File: src/rtl/mc_req_arb_if.sv
// mc_req_arb_if: command bundle between the arbiter and the RAM sequencer.
// master = arbiter side, slave = sequencer side.
interface mc_req_arb_if #(
   parameter int ADDR_W = 32
) ();
   logic              mem_cmd_valid;
   logic [1:0]        mem_cmd;
   logic [ADDR_W-1:0] mem_addr;
   logic              mem_ready;
   logic              mem_ack;

   modport master (
      output mem_cmd_valid,
      output mem_cmd,
      output mem_addr,
      input  mem_ready,
      input  mem_ack
   );

   modport slave (
      input  mem_cmd_valid,
      input  mem_cmd,
      input  mem_addr,
      output mem_ready,
      output mem_ack
   );
endinterface

File: src/rtl/mc_req_arb.sv
// mc_req_arb: shares the RAM command port between CRT, DE and host.
// Define MC_ARB_AGE_EN to promote DE/host requests that wait AGE_MAX cycles.
module mc_req_arb #(
   parameter int ADDR_W  = 32,
   parameter int AGE_MAX = 64
) (
   input  logic              mclock,
   input  logic              reset_n,
   input  logic              crt_req,
   input  logic              crt_urgent,
   input  logic [ADDR_W-1:0] crt_addr,
   input  logic [3:0]        crt_pages,
   input  logic              de_req,
   input  logic [1:0]        de_cmd,
   input  logic [ADDR_W-1:0] de_addr,
   input  logic [3:0]        de_pages,
   input  logic              hst_req,
   input  logic [1:0]        hst_cmd,
   input  logic [ADDR_W-1:0] hst_addr,
   input  logic [3:0]        hst_pages,
   output logic              crt_gnt,
   output logic              de_gnt,
   output logic              hst_gnt,
   output logic              arb_busy,
   mc_req_arb_if.master      mem
);

   typedef enum logic [1:0] {IDLE, ISSUE, BURST, TURN} state_t;

   localparam logic [1:0] R_DE  = 2'd0;
   localparam logic [1:0] R_HST = 2'd1;
   localparam logic [1:0] R_CRT = 2'd2;

   state_t            state, state_nx;
   logic [1:0]        rr_ptr, p1, p2, win;
   logic [2:0]        req_v;
   logic              any_req, load, de_aged, hst_aged;
   logic [4:0]        page_cnt;
   logic [1:0]        sel_cmd;
   logic [ADDR_W-1:0] sel_addr;
   logic [3:0]        sel_pages;

   function automatic logic [1:0] rr_next(input logic [1:0] p);
      return (p == R_CRT) ? R_DE : p + 2'd1;
   endfunction

`ifdef MC_ARB_AGE_EN
   logic [6:0] de_age, hst_age;

   assign de_aged  = de_req  && (de_age  >= 7'(AGE_MAX));
   assign hst_aged = hst_req && (hst_age >= 7'(AGE_MAX));

   // Saturating wait counters; cleared on the edge that grants the owner.
   always_ff @(posedge mclock or negedge reset_n) begin
      if (!reset_n) begin
         de_age  <= '0;
         hst_age <= '0;
      end else begin
         if (load && win == R_DE)
            de_age <= '0;
         else if (de_req && !de_gnt && de_age != 7'h7f)
            de_age <= de_age + 7'd1;
         if (load && win == R_HST)
            hst_age <= '0;
         else if (hst_req && !hst_gnt && hst_age != 7'h7f)
            hst_age <= hst_age + 7'd1;
      end
   end
`else
   localparam int unused_age_max = AGE_MAX;
   assign de_aged  = 1'b0;
   assign hst_aged = 1'b0;
`endif

   always_comb begin
      req_v   = {crt_req, hst_req, de_req};
      any_req = |req_v;
      p1      = rr_next(rr_ptr);
      p2      = rr_next(p1);
      if (crt_req && crt_urgent) win = R_CRT;
      else if (de_aged)          win = R_DE;
      else if (hst_aged)         win = R_HST;
      else if (req_v[rr_ptr])    win = rr_ptr;
      else if (req_v[p1])        win = p1;
      else                       win = p2;
   end

   always_comb begin
      sel_cmd   = 2'd1;
      sel_addr  = crt_addr;
      sel_pages = crt_pages;
      unique case (win)
         R_DE: begin
            sel_cmd   = (de_cmd == 2'd3) ? 2'd1 : de_cmd;
            sel_addr  = de_addr;
            sel_pages = de_pages;
         end
         R_HST: begin
            sel_cmd   = (hst_cmd == 2'd3) ? 2'd1 : hst_cmd;
            sel_addr  = hst_addr;
            sel_pages = hst_pages;
         end
         default: ;
      endcase
   end

   always_ff @(posedge mclock or negedge reset_n) begin
      if (!reset_n) state <= IDLE;
      else          state <= state_nx;
   end

   always_comb begin
      state_nx          = state;
      load              = 1'b0;
      mem.mem_cmd_valid = 1'b0;
      arb_busy          = 1'b1;
      unique case (state)
         IDLE: begin
            arb_busy = 1'b0;
            if (any_req) begin
               load     = 1'b1;
               state_nx = ISSUE;
            end
         end
         ISSUE: begin
            mem.mem_cmd_valid = 1'b1;
            if (mem.mem_ready) state_nx = BURST;
         end
         BURST: begin
            if (mem.mem_ack && page_cnt == 5'd1) state_nx = TURN;
         end
         TURN:    state_nx = IDLE;
         default: state_nx = IDLE;
      endcase
   end

   always_ff @(posedge mclock or negedge reset_n) begin
      if (!reset_n) begin
         crt_gnt      <= 1'b0;
         de_gnt       <= 1'b0;
         hst_gnt      <= 1'b0;
         mem.mem_cmd  <= '0;
         mem.mem_addr <= '0;
         page_cnt     <= '0;
         rr_ptr       <= R_DE;
      end else if (load) begin
         de_gnt       <= (win == R_DE);
         hst_gnt      <= (win == R_HST);
         crt_gnt      <= (win == R_CRT);
         mem.mem_cmd  <= sel_cmd;
         mem.mem_addr <= sel_addr;
         page_cnt     <= {1'b0, sel_pages} + 5'd1;
         rr_ptr       <= rr_next(win);
      end else if (state == BURST && mem.mem_ack && page_cnt != 5'd0) begin
         page_cnt <= page_cnt - 5'd1;
         if (page_cnt == 5'd1) begin
            crt_gnt <= 1'b0;
            de_gnt  <= 1'b0;
            hst_gnt <= 1'b0;
         end
      end
   end

endmodule

File: src/flat_wrapper.sv
// flat-port wrapper written by rule: the top's interface ports become plain ports
module mc_req_arb_flat 
#(
   parameter int ADDR_W  = 32,
   parameter int AGE_MAX = 64
)
  (mclock, reset_n, crt_req, crt_urgent, crt_addr, crt_pages, de_req, de_cmd, de_addr, de_pages, hst_req, hst_cmd, hst_addr, hst_pages, crt_gnt, de_gnt, hst_gnt, arb_busy, mem_mem_cmd_valid, mem_mem_cmd, mem_mem_addr, mem_mem_ready, mem_mem_ack);
  mc_req_arb_if #(.ADDR_W(ADDR_W)) mem_i ();
  input  logic mclock;
  input  logic reset_n;
  input  logic crt_req;
  input  logic crt_urgent;
  input  logic [ADDR_W-1:0] crt_addr;
  input  logic [3:0] crt_pages;
  input  logic de_req;
  input  logic [1:0] de_cmd;
  input  logic [ADDR_W-1:0] de_addr;
  input  logic [3:0] de_pages;
  input  logic hst_req;
  input  logic [1:0] hst_cmd;
  input  logic [ADDR_W-1:0] hst_addr;
  input  logic [3:0] hst_pages;
  output logic crt_gnt;
  output logic de_gnt;
  output logic hst_gnt;
  output logic arb_busy;
  output wire logic [$bits(mem_i.mem_cmd_valid)-1:0] mem_mem_cmd_valid;
  output wire logic [$bits(mem_i.mem_cmd)-1:0] mem_mem_cmd;
  output wire logic [$bits(mem_i.mem_addr)-1:0] mem_mem_addr;
  input wire logic [$bits(mem_i.mem_ready)-1:0] mem_mem_ready;
  input wire logic [$bits(mem_i.mem_ack)-1:0] mem_mem_ack;
  assign mem_mem_cmd_valid = mem_i.mem_cmd_valid;
  assign mem_mem_cmd = mem_i.mem_cmd;
  assign mem_mem_addr = mem_i.mem_addr;
  assign mem_i.mem_ready = mem_mem_ready;
  assign mem_i.mem_ack = mem_mem_ack;
  mc_req_arb #(.ADDR_W(ADDR_W), .AGE_MAX(AGE_MAX)) u_core (.mclock(mclock), .reset_n(reset_n), .crt_req(crt_req), .crt_urgent(crt_urgent), .crt_addr(crt_addr), .crt_pages(crt_pages), .de_req(de_req), .de_cmd(de_cmd), .de_addr(de_addr), .de_pages(de_pages), .hst_req(hst_req), .hst_cmd(hst_cmd), .hst_addr(hst_addr), .hst_pages(hst_pages), .crt_gnt(crt_gnt), .de_gnt(de_gnt), .hst_gnt(hst_gnt), .arb_busy(arb_busy), .mem(mem_i));
endmodule
File: config.mk
export PLATFORM = ihp-sg13g2
export DESIGN_NAME = mc_req_arb_flat
export DESIGN_NICKNAME = d
export VERILOG_FILES = /design/src/rtl/mc_req_arb_if.sv /design/src/rtl/mc_req_arb.sv /design/src/flat_wrapper.sv
export SDC_FILE = /design/constraint.sdc
export NUM_CORES = 1
export LEC_CHECK = 0
export ABC_AREA = 1
export BUFFER_PORTS_ARGS = -buffer_cell sg13g2_buf_2
export CAP_MARGIN = 5
export CORE_MARGIN = 20
export CORE_UTILIZATION = 31
export DETAILED_ROUTE_END_ITERATION = 8
export PLACE_DENSITY = 0.55
export SYNTH_ARGS = -nofsm -noshare
export SYNTH_HDL_FRONTEND = slang
export SYNTH_SLANG_ARGS = --single-unit
File: constraint.sdc
create_clock -name mclock -period 1.3 [get_ports mclock]
set_input_delay 0.065 -clock mclock [delete_from_list [all_inputs] [get_ports mclock]]
set_output_delay 0.065 -clock mclock [all_outputs]
set_load 0.03 [all_outputs]
==> impl_metrics.py, run 1 <==
metrics = {
    "timing": {
        "relSlewSlack_pct": 91.2,
        "fmax_mhz": 828,
        "rsz0062_at_grt": "true",
        "setup_tns_ns": 0,
        "maxSlewViolCount": 0,
        "skew_ns": 0.00598,
        "setup_viol": 0,
        "hold_viol": 0,
        "timing.final.crit_share_pct": 92.9,
        "fanout_violations": 0,
        "worst_pin_slew_ns": 0.222,
        "period_needed_ns": 1.21,
    },
    "placed_design": {
        "io_buffers": 158,
        "dp_hpwl_um": 12000,
        "place.gp.congestion": 0.617,
    },
    "flow_run": {
        "cap_violations": 0,
    },
    "floorplanning": {
        "initial_utilization_pct": 32.2,
        "ios": 159,
        "die_h_um": 161,
        "row_count": 31,
        "tap_cells": 0,
        "die_area_mm2": 0.0260,
        "die_w_um": 161,
        "core-area_mm2": 0.0142,
    },
    "worst_setup_path": {
        "cp_slowest_stage_delay_ns": 0.21,
        "worstPathCellList": "inv_4 > nand2_1 > nor2b_1 > nor2_1 > nand2_2 > inv_4 > buf_1 > nand2_1 > a21oi_1 > a21o_1",
        "crit_arrival_ns": 1.32,
        "cp_slowest_cell": "dfrbpq_2",
        "crit_path_start_kind": "register",
        "cp_max_fo": 7,
        "end_kind": "register",
        "path_class": "register to register",
        "critical_path_required_ns": 1.41,
    },
    "layout": {
        "drive_gt1_share_pct": 40.5,
        "antenna_cells": 0,
        "multiInputGateArea_mm2": 0.00199,
        "nFillCells": 899,
        "fin_nets": 621,
        "ff_latch_area_mm2": 0.00226,
        "area_delta_synth_final_pct": 43.2,
    },
    "power": {
        "p_leak_nw": 512,
        "power-per-cell-area_mw_per_mm2": 1020,
        "p_sw_w": 0.00239,
        "p_sw_share_pct": 35.7,
        "power_w": 0.00669,
        "internal_power_w": 0.00430,
        "clkPwrFrac_pct": 8.5,
        "pwr-share-seq_pct": 47.0,
        "power_frac_comb_pct": 44.5,
        "peakVddDrop_mv": 14.1,
    },
    "cts": {
        "cts.path.max_buffers": 2,
        "cts-root-buf": "buf_4",
        "htreeDepth": 3,
        "insertion_delay_ns": 0.23,
        "cts_tree": "done",
        "numCtsBuffers": 9,
        "cts_num_sinks": 46,
        "clk_pin_slew_ns": 0.04,
    },
    "logic_synthesis": {
        "postSynthCellCount": 290,
        "yosysTopAreaCell": "dfrbpq_1",
        "ys_seq_elements": 46,
        "synth_ff_type": "dfrbpq_1",
        "ys_warn_count": 1,
        "synth_top_area_share_pct": 49.5,
        "syn-cell-area_mm2": 0.00456,
        "ys_seq_area_share_pct": 49.5,
        "ys_types": 28,
        "syn_nets": 410,
        "syn_area_per_cell_um2": 15.7,
        "synth_area_leaders": "dfrbpq_1 49%, a22oi_1 11%, nand2_1 5.3%, o21ai_1 5.2%, a21oi_1 3.6%",
    },
    "worst_hold_path": {
        "hold_class": "primary input to register",
    },
    "drt": {
        "ant_nets": 0,
        "drt-pass1-iter-count": 4,
        "via_count": 2779,
        "routedWlPerCell_um": 28.3,
        "viasPerCell": 5.55,
        "drt_iter0_markers": 98,
        "drt-total-wl_um": 14200,
        "drcViolationCount": 0,
    },
    "outcome": {
        "status": "complete, no violations",
    },
    "global_routing": {
        "antenna_found_initial": 0,
        "gr-total-overflow": 0,
        "grtUsageTotal_pct": 7.22,
        "grt_pass1_vias": 3027,
        "grt_start_max_net_pins": 9,
        "grt_pass1_wl_um": 20600,
    },
}
==> kinds of logic (layout without fill, tap and decap cells) <==
logic type	count (synthesis)	in the layout	synth area share, %
AOI/OAI and AO/OA	112	112	26.2
and+or+nand+nor	80	80	15.4
DFF	46	46	49.5
buffers and inverters	46	257	6.93
xor gates and xnor gates	5	5	1.59
muxes	1	1	0.398
==> path summary, 6_finish.rpt <==
check                           cells after the start                   start                 endpoint  slack (ns)
worst max-delay path                               10        u_core.rr_ptr[0]  u_core.mem.mem_addr[28]        0.09
worst min-delay path                                3             de_addr[10]  u_core.mem.mem_addr[10]        0.02
worst max register to register                     10        u_core.rr_ptr[0]  u_core.mem.mem_addr[28]        0.09
worst min register to register                      2  u_core.mem.mem_addr[7]   u_core.mem.mem_addr[7]        0.30
max in group asynchronous                           3                 reset_n   u_core.mem.mem_addr[1]        0.79
min in group asynchronous                           1                 reset_n         u_core.rr_ptr[1]        0.08
==> final cells by class <==
type | instances | share of cell area (%)
inverters | 30 | 2.78
clock buffers | 9 | 2.00
clock inverters | 2 | 0.167
flip-flops and latches | 46 | 34.6
multi-input cells | 198 | 30.5
repair buffers | 216 | 30.0
==> timing repair <==
item | CTS | global route
resized for setup | 0 | 6
endpoints found under the setup margin | 0 | 30
endpoints found under the hold margin | 3 | 0
setup buffers | 0 | 11
hold buffers | 3 | 0
==> synth_stat cells (2+ instances only) <==
| library cell | n |
|---|---|
| a22oi_1 | 47 |
| dfrbpq_1 | 46 |
| nand2_1 | 33 |
| inv_1 | 26 |
| o21ai_1 | 26 |
| a21oi_1 | 18 |
| a21o_1 | 11 |
| buf_1 | 10 |
| nor2_1 | 10 |
| a221oi_1 | 9 |
| nand2_2 | 8 |
| nor2_2 | 7 |
| nand3_1 | 6 |
| buf_2 | 5 |
| nor2b_1 | 5 |
| xor2_1 | 4 |
| inv_2 | 3 |
| nand2b_1 | 3 |
| and3_1 | 2 |
| nor3_1 | 2 |
| nor3_2 | 2 |
==> power by group through the flow <==
stage	registers (W)	clock network (W)	logic, W
2_1_floorplan	0.00361	0	0.00132
3_3_place_gp	0.00316	0	0.00290
3_5_place_dp	0.00316	0	0.00293
4_1_cts	0.00314	0.000597	0.00294
5_1_grt	0.00319	0.000645	0.00326
6_report	0.00314	0.000568	0.00298
==> worst max-delay path, delay by kind of cell, from the launching register on <==
family / cells / cell delay [ns]
and+or+nand+nor: 5 / 0.45
buffers and inverters: 3 / 0.25
AOI/OAI and AO/OA: 2 / 0.19
DFF: 1 / 0.21
==> metrics by stage <==
stage                     setup slack, ns  cell area [um2]  utilization [%]  hold slack (ns)  cells
after floorplan                     0.215             4560                -            0.162    290
after global placement             0.0850             6230             44.0            0.243    476
after detailed placement           0.0300             6230             44.0            0.244    476
after CTS                          0.0113             6420             45.3         0.000505    490
after global routing              -0.0259             6530             46.0          0.00782    501
final                              0.0922             6530             46.0           0.0163    501
==> registers in the layout, indices dropped and copies added, names as in the netlist <==
name and flops:
u_core.crt_gnt 1, u_core.de_gnt 1, u_core.hst_gnt 1, u_core.mem.mem_addr 32, u_core.mem.mem_cmd 2, u_core.page_cnt 5, u_core.rr_ptr 2, u_core.state 2
==> metal layers <==
metal | up-vias | track usage, % | wire (um)
Metal5 | - | 0 | 0
Metal1 | 1493 | - | -
Metal3 | 40 | 12.4 | 6890
Metal4 | 0 | 0 | 202
Metal2 | 1246 | 17.0 | 7060
==> cell usage in the layout, fill, tap and decap left out, types with 2 or more instances in the layout <==
| cell | netlist | final |
|---|---|---|
| and3_1 | 2 | 2 |
| a21oi_1 | 18 | 18 |
| nand2_1 | 33 | 33 |
| a22oi_1 | 47 | 47 |
| nand2_2 | 8 | 8 |
| nor3_1 | 2 | 2 |
| nor3_2 | 2 | 2 |
| dfrbpq_1 | 46 | 44 |
| inv_1 | 26 | 28 |
| nor2b_1 | 5 | 5 |
| xor2_1 | 4 | 4 |
| buf_1 | 10 | 43 |
| o21ai_1 | 26 | 26 |
| nand2b_1 | 3 | 3 |
| dlygate4sd3_1 | 0 | 3 |
| buf_2 | 5 | 165 |
| nand3_1 | 6 | 6 |
| nor2_2 | 7 | 7 |
| nor2_1 | 10 | 10 |
| a21o_1 | 11 | 11 |
| inv_4 | 1 | 3 |
| buf_8 | 1 | 3 |
| a221oi_1 | 9 | 9 |
| dfrbpq_2 | 0 | 2 |
| buf_4 | 0 | 11 |
Power figures use the tool's default switching activity.
==> run 2, diff against run 1 <==
--- a/config.mk
+++ b/config.mk
@@ -9,7 +9,7 @@
 export BUFFER_PORTS_ARGS = -buffer_cell sg13g2_buf_2
 export CAP_MARGIN = 5
-export CORE_MARGIN = 20
 export CORE_UTILIZATION = 31
 export DETAILED_ROUTE_END_ITERATION = 8
+export GPL_TIMING_DRIVEN = 0
 export PLACE_DENSITY = 0.55
 export SYNTH_ARGS = -nofsm -noshare
==> constraint.sdc (replaced) <==
create_clock -name mclock -period 1.3 [get_ports mclock]
set_input_delay 0.26 -clock mclock [delete_from_list [all_inputs] [get_ports mclock]]
set_output_delay 0.26 -clock mclock [all_outputs]
set_load 0.03 [all_outputs]
==> run 2 against run 1 <==
Against the previous run: clock skew barely moved; critical path depth rose by 4; non-clock buffer count rose by 4; largest cell class unchanged.
==> impl_metrics.py, run 2 (synthesis results as in run 1) <==
metrics = {
    "outcome": {
        "status": "complete, no violations",
    },
    "timing": {
        "hold_viol": 0,
        "worst_pin_slew_ns": 0.244,
        "setup_viol": 0,
        "holdWs_ns": 0.203,
        "timing.final.crit_share_pct": 98.7,
        "maxSlewViolCount": 0,
        "fanout_violations": 0,
        "skew_ns": 0.00580,
        "fmax_mhz": 779,
        "setup_tns_ns": 0,
        "relSlewSlack_pct": 90.2,
        "period_needed_ns": 1.28,
        "rsz0062_at_grt": "true",
    },
    "layout": {
        "drive_gt1_share_pct": 43.6,
        "reg_top3": "u_core.mem.mem_addr (32), u_core.page_cnt (5)",
        "ff_latch_area_mm2": 0.00226,
        "fin_util_pct": 47.1,
        "area_delta_synth_final_pct": 46.6,
        "nFillCells": 893,
        "design_area_mm2": 0.00668,
        "fin_nets": 625,
        "layout_commonest_cell": "buf_2",
        "largest-register": "u_core.mem.mem_addr",
        "antenna_cells": 0,
        "largest_reg_flops": 32,
        "multiInputGateArea_mm2": 0.00201,
        "final_cell_mix": "169 x buf_2, 47 x a22oi_1, 44 x dfrbpq_1",
    },
    "placed_design": {
        "io_buffers": 158,
        "dp_hpwl_um": 12300,
        "placed_area_mm2": 0.00617,
        "place.gp.congestion": 0.599,
    },
    "drt": {
        "routedWlPerCell_um": 29.9,
        "viasPerCell": 5.62,
        "drt_iter0_markers": 103,
        "via_count": 2837,
        "drcViolationCount": 0,
        "ant_nets": 0,
        "drt-pass1-iter-count": 4,
        "drt-total-wl_um": 15100,
    },
    "worst_setup_path": {
        "cp_slowest_stage_delay_ns": 0.22,
        "critPathTopFamily": "simple AND/OR/NAND/NOR gates",
        "critical_path_required_ns": 1.42,
        "crit_path_start_kind": "register",
        "cp_max_fo": 4,
        "r2r_slack_ns": 0.02,
        "worstPathCellList": "inv_4 > nand2_2 > nand2_2 > nand2_2 > nand2_2 > buf_8 > buf_16 > nor3_2 > nor2_2 > nor2_2 > nand3_1 > nand2_1 > o21ai_1 > nand2_1",
        "cp_slowest_cell": "dfrbpq_2",
        "end_kind": "register",
        "path_buf_inv": 3,
        "path_class": "register to register",
        "crit_arrival_ns": 1.40,
        "cp_common_cell": "nand2_2",
    },
    "global_routing": {
        "grt_pass1_vias": 3116,
        "grt_pass1_wl_um": 22100,
        "antenna_found_initial": 0,
        "grtUsageTotal_pct": 8.23,
        "gr-total-overflow": 0,
        "grt_start_max_net_pins": 9,
    },
    "flow_run": {
        "cap_violations": 0,
    },
    "power": {
        "clkPwrFrac_pct": 8.2,
        "power_frac_comb_pct": 46.9,
        "p_leak_nw": 504,
        "p_sw_share_pct": 36.1,
        "power_w": 0.00698,
        "internal_power_w": 0.00446,
        "p_sw_w": 0.00252,
        "power-per-cell-area_mw_per_mm2": 1040,
        "peakVddDrop_mv": 11.4,
        "pwr-share-seq_pct": 45.0,
    },
    "cts": {
        "insertion_delay_ns": 0.23,
        "cts-root-buf": "buf_4",
        "ctsHoldBuffers": 0,
        "cts_tree": "done",
        "cts.path.max_buffers": 2,
        "htreeDepth": 3,
        "numCtsBuffers": 9,
        "clk_pin_slew_ns": 0.05,
        "cts_num_sinks": 46,
    },
    "floorplanning": {
        "die_area_mm2": 0.0244,
        "tap_cells": 0,
        "die_h_um": 156,
        "initial_utilization_pct": 32.2,
        "ios": 159,
        "die_w_um": 156,
        "core-area_mm2": 0.0142,
        "row_count": 31,
    },
    "worst_hold_path": {
        "hold_class": "primary input to register",
    },
}
run 2: cell count changes in the layout (fill, tap and decap cells not counted), sizes merged:
cell	change
dlygate4sd3	-3
buf	+7
run 2: final timing paths:
kind / cells past startpoint / startpoint / end
setup / recovery: 14 / u_core.rr_ptr[0] / u_core.page_cnt[4]
hold / removal: 3 / de_addr[9] / u_core.mem.mem_addr[9]
setup reg to reg: 14 / u_core.rr_ptr[0] / u_core.page_cnt[4]
hold reg to reg: 2 / u_core.mem.mem_addr[7] / u_core.mem.mem_addr[7]
max in group asynchronous: 3 / reset_n / u_core.mem.mem_addr[18]
min in group asynchronous: 2 / reset_n / u_core.mem.mem_addr[30]
run 2: worst min-delay path, stage by stage:
cell,delay [ns]
buf_2,0.06
nand2_1,0.03
a22oi_1,0.05
run 2: cell type report:
| type | instances | area share, % |
|---|---|---|
| clock buffer | 9 | 1.95 |
| multi-input combinational | 198 | 30.1 |
| inverter | 30 | 2.72 |
| buffer | 15 | 2.25 |
| sequential | 46 | 33.8 |
| timing repair buffer | 205 | 29.1 |
| clock inverter | 2 | 0.163 |
run 2: power by group through the flow:
stage	sequential [W]	clock [W]	combinational [W]
floorplan	0.00361	0	0.00132
global placement	0.00314	0	0.00283
detailed placement	0.00315	0	0.00299
CTS	0.00314	0.000590	0.00309
global route	0.00319	0.000644	0.00358
finish	0.00314	0.000571	0.00327
run 2: through the flow:
| step | std cells | setup WS [ns] |
|---|---|---|
| 5_1_grt | 505 | -0.118 |
| 6_report | 505 | 0.0169 |
| 3_3_place_gp | 448 | -0.129 |
| 4_1_cts | 490 | 0.00989 |
| 3_5_place_dp | 473 | -0.327 |
| 2_1_floorplan | 290 | 0.190 |
run 2: layer usage:
metal,GRT usage [%],vias up,wire length [um]
Metal3,14.8,21,7420
Metal4,0,3,125
Metal2,18.4,1313,7520
Metal5,0,-,9
Metal1,-,1500,-
run 2: timing repair:
action                     4_1_cts  5_1_grt
pin swaps                        5        9
setup buffers                    6       16
setup endpoints to repair       36       34
gates resized for setup         21       18
==> run 3, diff against run 2 <==
- CELL_PAD_IN_SITES_DETAIL_PLACEMENT: default -> 1
- CELL_PAD_IN_SITES_GLOBAL_PLACEMENT: default -> 1
- PLACE_DENSITY: 0.55 -> 0.73
==> run 3 against run 2 <==
Against the previous run: first-iteration DRC count up 40%; clock-buffer cell count unchanged; clock skew up 0.0026 ns; clock power up 2%; critical path type unchanged; largest cell class unchanged; highest routed layer unchanged.
==> impl_metrics.py, run 3 (synthesis results as in run 1) <==
metrics = {
    "power": {
        "power-per-cell-area_mw_per_mm2": 1050,
        "pwr-share-seq_pct": 44.7,
        "power_frac_comb_pct": 47.0,
        "internal_power_w": 0.00446,
        "p_sw_w": 0.00259,
        "p_sw_share_pct": 36.7,
        "p_leak_nw": 452,
        "peakVddDrop_mv": 10.4,
        "clkPwrFrac_pct": 8.3,
    },
    "layout": {
        "area_delta_synth_final_pct": 47.5,
        "antenna_cells": 0,
        "fin_util_pct": 47.4,
        "drive_gt1_share_pct": 43.3,
        "largest-register": "u_core.mem.mem_addr",
        "final_cell_mix": "170 x buf_2, 47 x a22oi_1, 44 x buf_1, 44 x dfrbpq_1, 32 x nand2_1",
        "fin_nets": 633,
        "layout_commonest_cell": "buf_2",
        "reg_top3": "u_core.mem.mem_addr (32), u_core.page_cnt (5)",
        "design_area_mm2": 0.00672,
        "largest_reg_flops": 32,
    },
    "timing": {
        "skew_ns": 0.00844,
        "holdWs_ns": 0.205,
        "fanout_violations": 0,
        "hold_viol": 0,
        "relSlewSlack_pct": 90.3,
        "rsz0062_at_grt": "true",
        "fmax_mhz": 786,
        "worst_pin_slew_ns": 0.244,
        "period_needed_ns": 1.27,
        "maxSlewViolCount": 0,
        "timing.final.crit_share_pct": 97.8,
        "setup_viol": 0,
    },
    "worst_setup_path": {
        "crit_arrival_ns": 1.39,
        "cp_max_fo": 7,
        "path_class": "register to register",
        "end_kind": "register",
        "critical_path_required_ns": 1.42,
        "crit_path_start_kind": "register",
        "r2r_slack_ns": 0.03,
    },
    "global_routing": {
        "grtUsageTotal_pct": 8.72,
        "grt_start_max_net_pins": 9,
        "antenna_found_initial": 0,
        "grt_pass1_wl_um": 23100,
        "grt_pass1_vias": 3182,
        "gr-total-overflow": 0,
    },
    "drt": {
        "drt-total-wl_um": 16200,
        "viasPerCell": 5.85,
        "drt_iter0_markers": 144,
        "ant_nets": 0,
        "drcViolationCount": 0,
        "routedWlPerCell_um": 31.6,
        "drt-pass1-iter-count": 4,
        "via_count": 3001,
    },
    "worst_hold_path": {
        "hold_class": "primary input to register",
    },
    "placed_design": {
        "placed_area_mm2": 0.00618,
        "dp_hpwl_um": 13200,
        "io_buffers": 158,
        "place.gp.congestion": 0.601,
    },
    "cts": {
        "cts-root-buf": "buf_4",
        "clk_pin_slew_ns": 0.05,
        "cts_tree": "done",
        "cts_num_sinks": 46,
        "htreeDepth": 3,
        "numCtsBuffers": 9,
        "cts.path.max_buffers": 2,
        "insertion_delay_ns": 0.23,
    },
    "floorplanning": {
        "die_w_um": 156,
        "core-area_mm2": 0.0142,
        "initial_utilization_pct": 32.2,
        "tap_cells": 0,
        "ios": 159,
        "row_count": 31,
        "die_h_um": 156,
        "die_area_mm2": 0.0244,
    },
    "outcome": {
        "status": "complete, no violations",
    },
    "flow_run": {
        "cap_violations": 0,
    },
}
==> run 3: changes by cell type in the layout (fill, tap and decap cells not counted), sizes merged <==
cell,delta
buf,+8
==> run 3: routing by layer <==
metal | up-vias | wire length, um | global-route usage [%]
Metal5 | - | 11 | 0
Metal4 | 2 | 498 | 0
Metal3 | 71 | 7210 | 14.1
Metal2 | 1409 | 8500 | 21.6
Metal1 | 1519 | - | -
==> run 3: timing repair <==
item                       4_1_cts  5_1_grt
setup buffers                   10       20
hold buffers                     0        0
pin swaps                        7       14
setup endpoints to repair       39       38
resized for setup               18       26
==> run 3: final cells by class <==
cell class / count / area (um2)
fill: 1058 / 7450
multi-input combinational: 198 / 2010
sequential: 46 / 2260
clock buffer: 9 / 131
inverter: 30 / 181
buffer: 16 / 169
clock inverter: 2 / 10.9
timing repair buffer: 212 / 1960
==> run 3: path summary, 6_finish.rpt <==
check	cells after the start	endpoint	start
max in group asynchronous	3	u_core.mem.mem_addr[1]	reset_n
min in group asynchronous	1	u_core.page_cnt[4]	reset_n
min	3	u_core.mem.mem_cmd[1]	de_cmd[1]
max	14	u_core.page_cnt[4]	u_core.rr_ptr[0]
max reg2reg	14	u_core.page_cnt[4]	u_core.rr_ptr[0]
min reg2reg	2	u_core.mem.mem_addr[24]	u_core.mem.mem_addr[24]
==> run 3: metrics by stage <==
step	setup slack (ns)	total power, W	setup TNS, ns	instances
after floorplan	0.190	0.00493	0	290
after global placement	-0.107	0.00595	-2.47	448
after detailed placement	-0.339	0.00616	-11.09	474
after CTS	0.00101	0.00684	0	495
after global routing	-0.0813	0.00747	-0.281	513
final	0.0283	0.00705	0	513
==> run 3: critical path, stage by stage, from the launching register on <==
cell and delay, ns:
dfrbpq_2 0.21, inv_4 0.03, nand2_2 0.04, nand2_2 0.04, nand2_2 0.05, nand2_2 0.08, buf_8 0.09, buf_16 0.07
nor3_2 0.10, nor2_2 0.07, nor2_2 0.11, nand3_1 0.13, nand2_1 0.06, o21ai_1 0.05, nand2_1 0.04
==> run 3: power by group through the flow <==
stage               clock network [W]  logic (W)  registers [W]
finish                       0.000585    0.00331        0.00315
floorplan                           0    0.00132        0.00361
detailed placement                  0    0.00300        0.00316
global placement                    0    0.00281        0.00314
CTS                          0.000597    0.00309        0.00315
global route                 0.000664    0.00360        0.00321
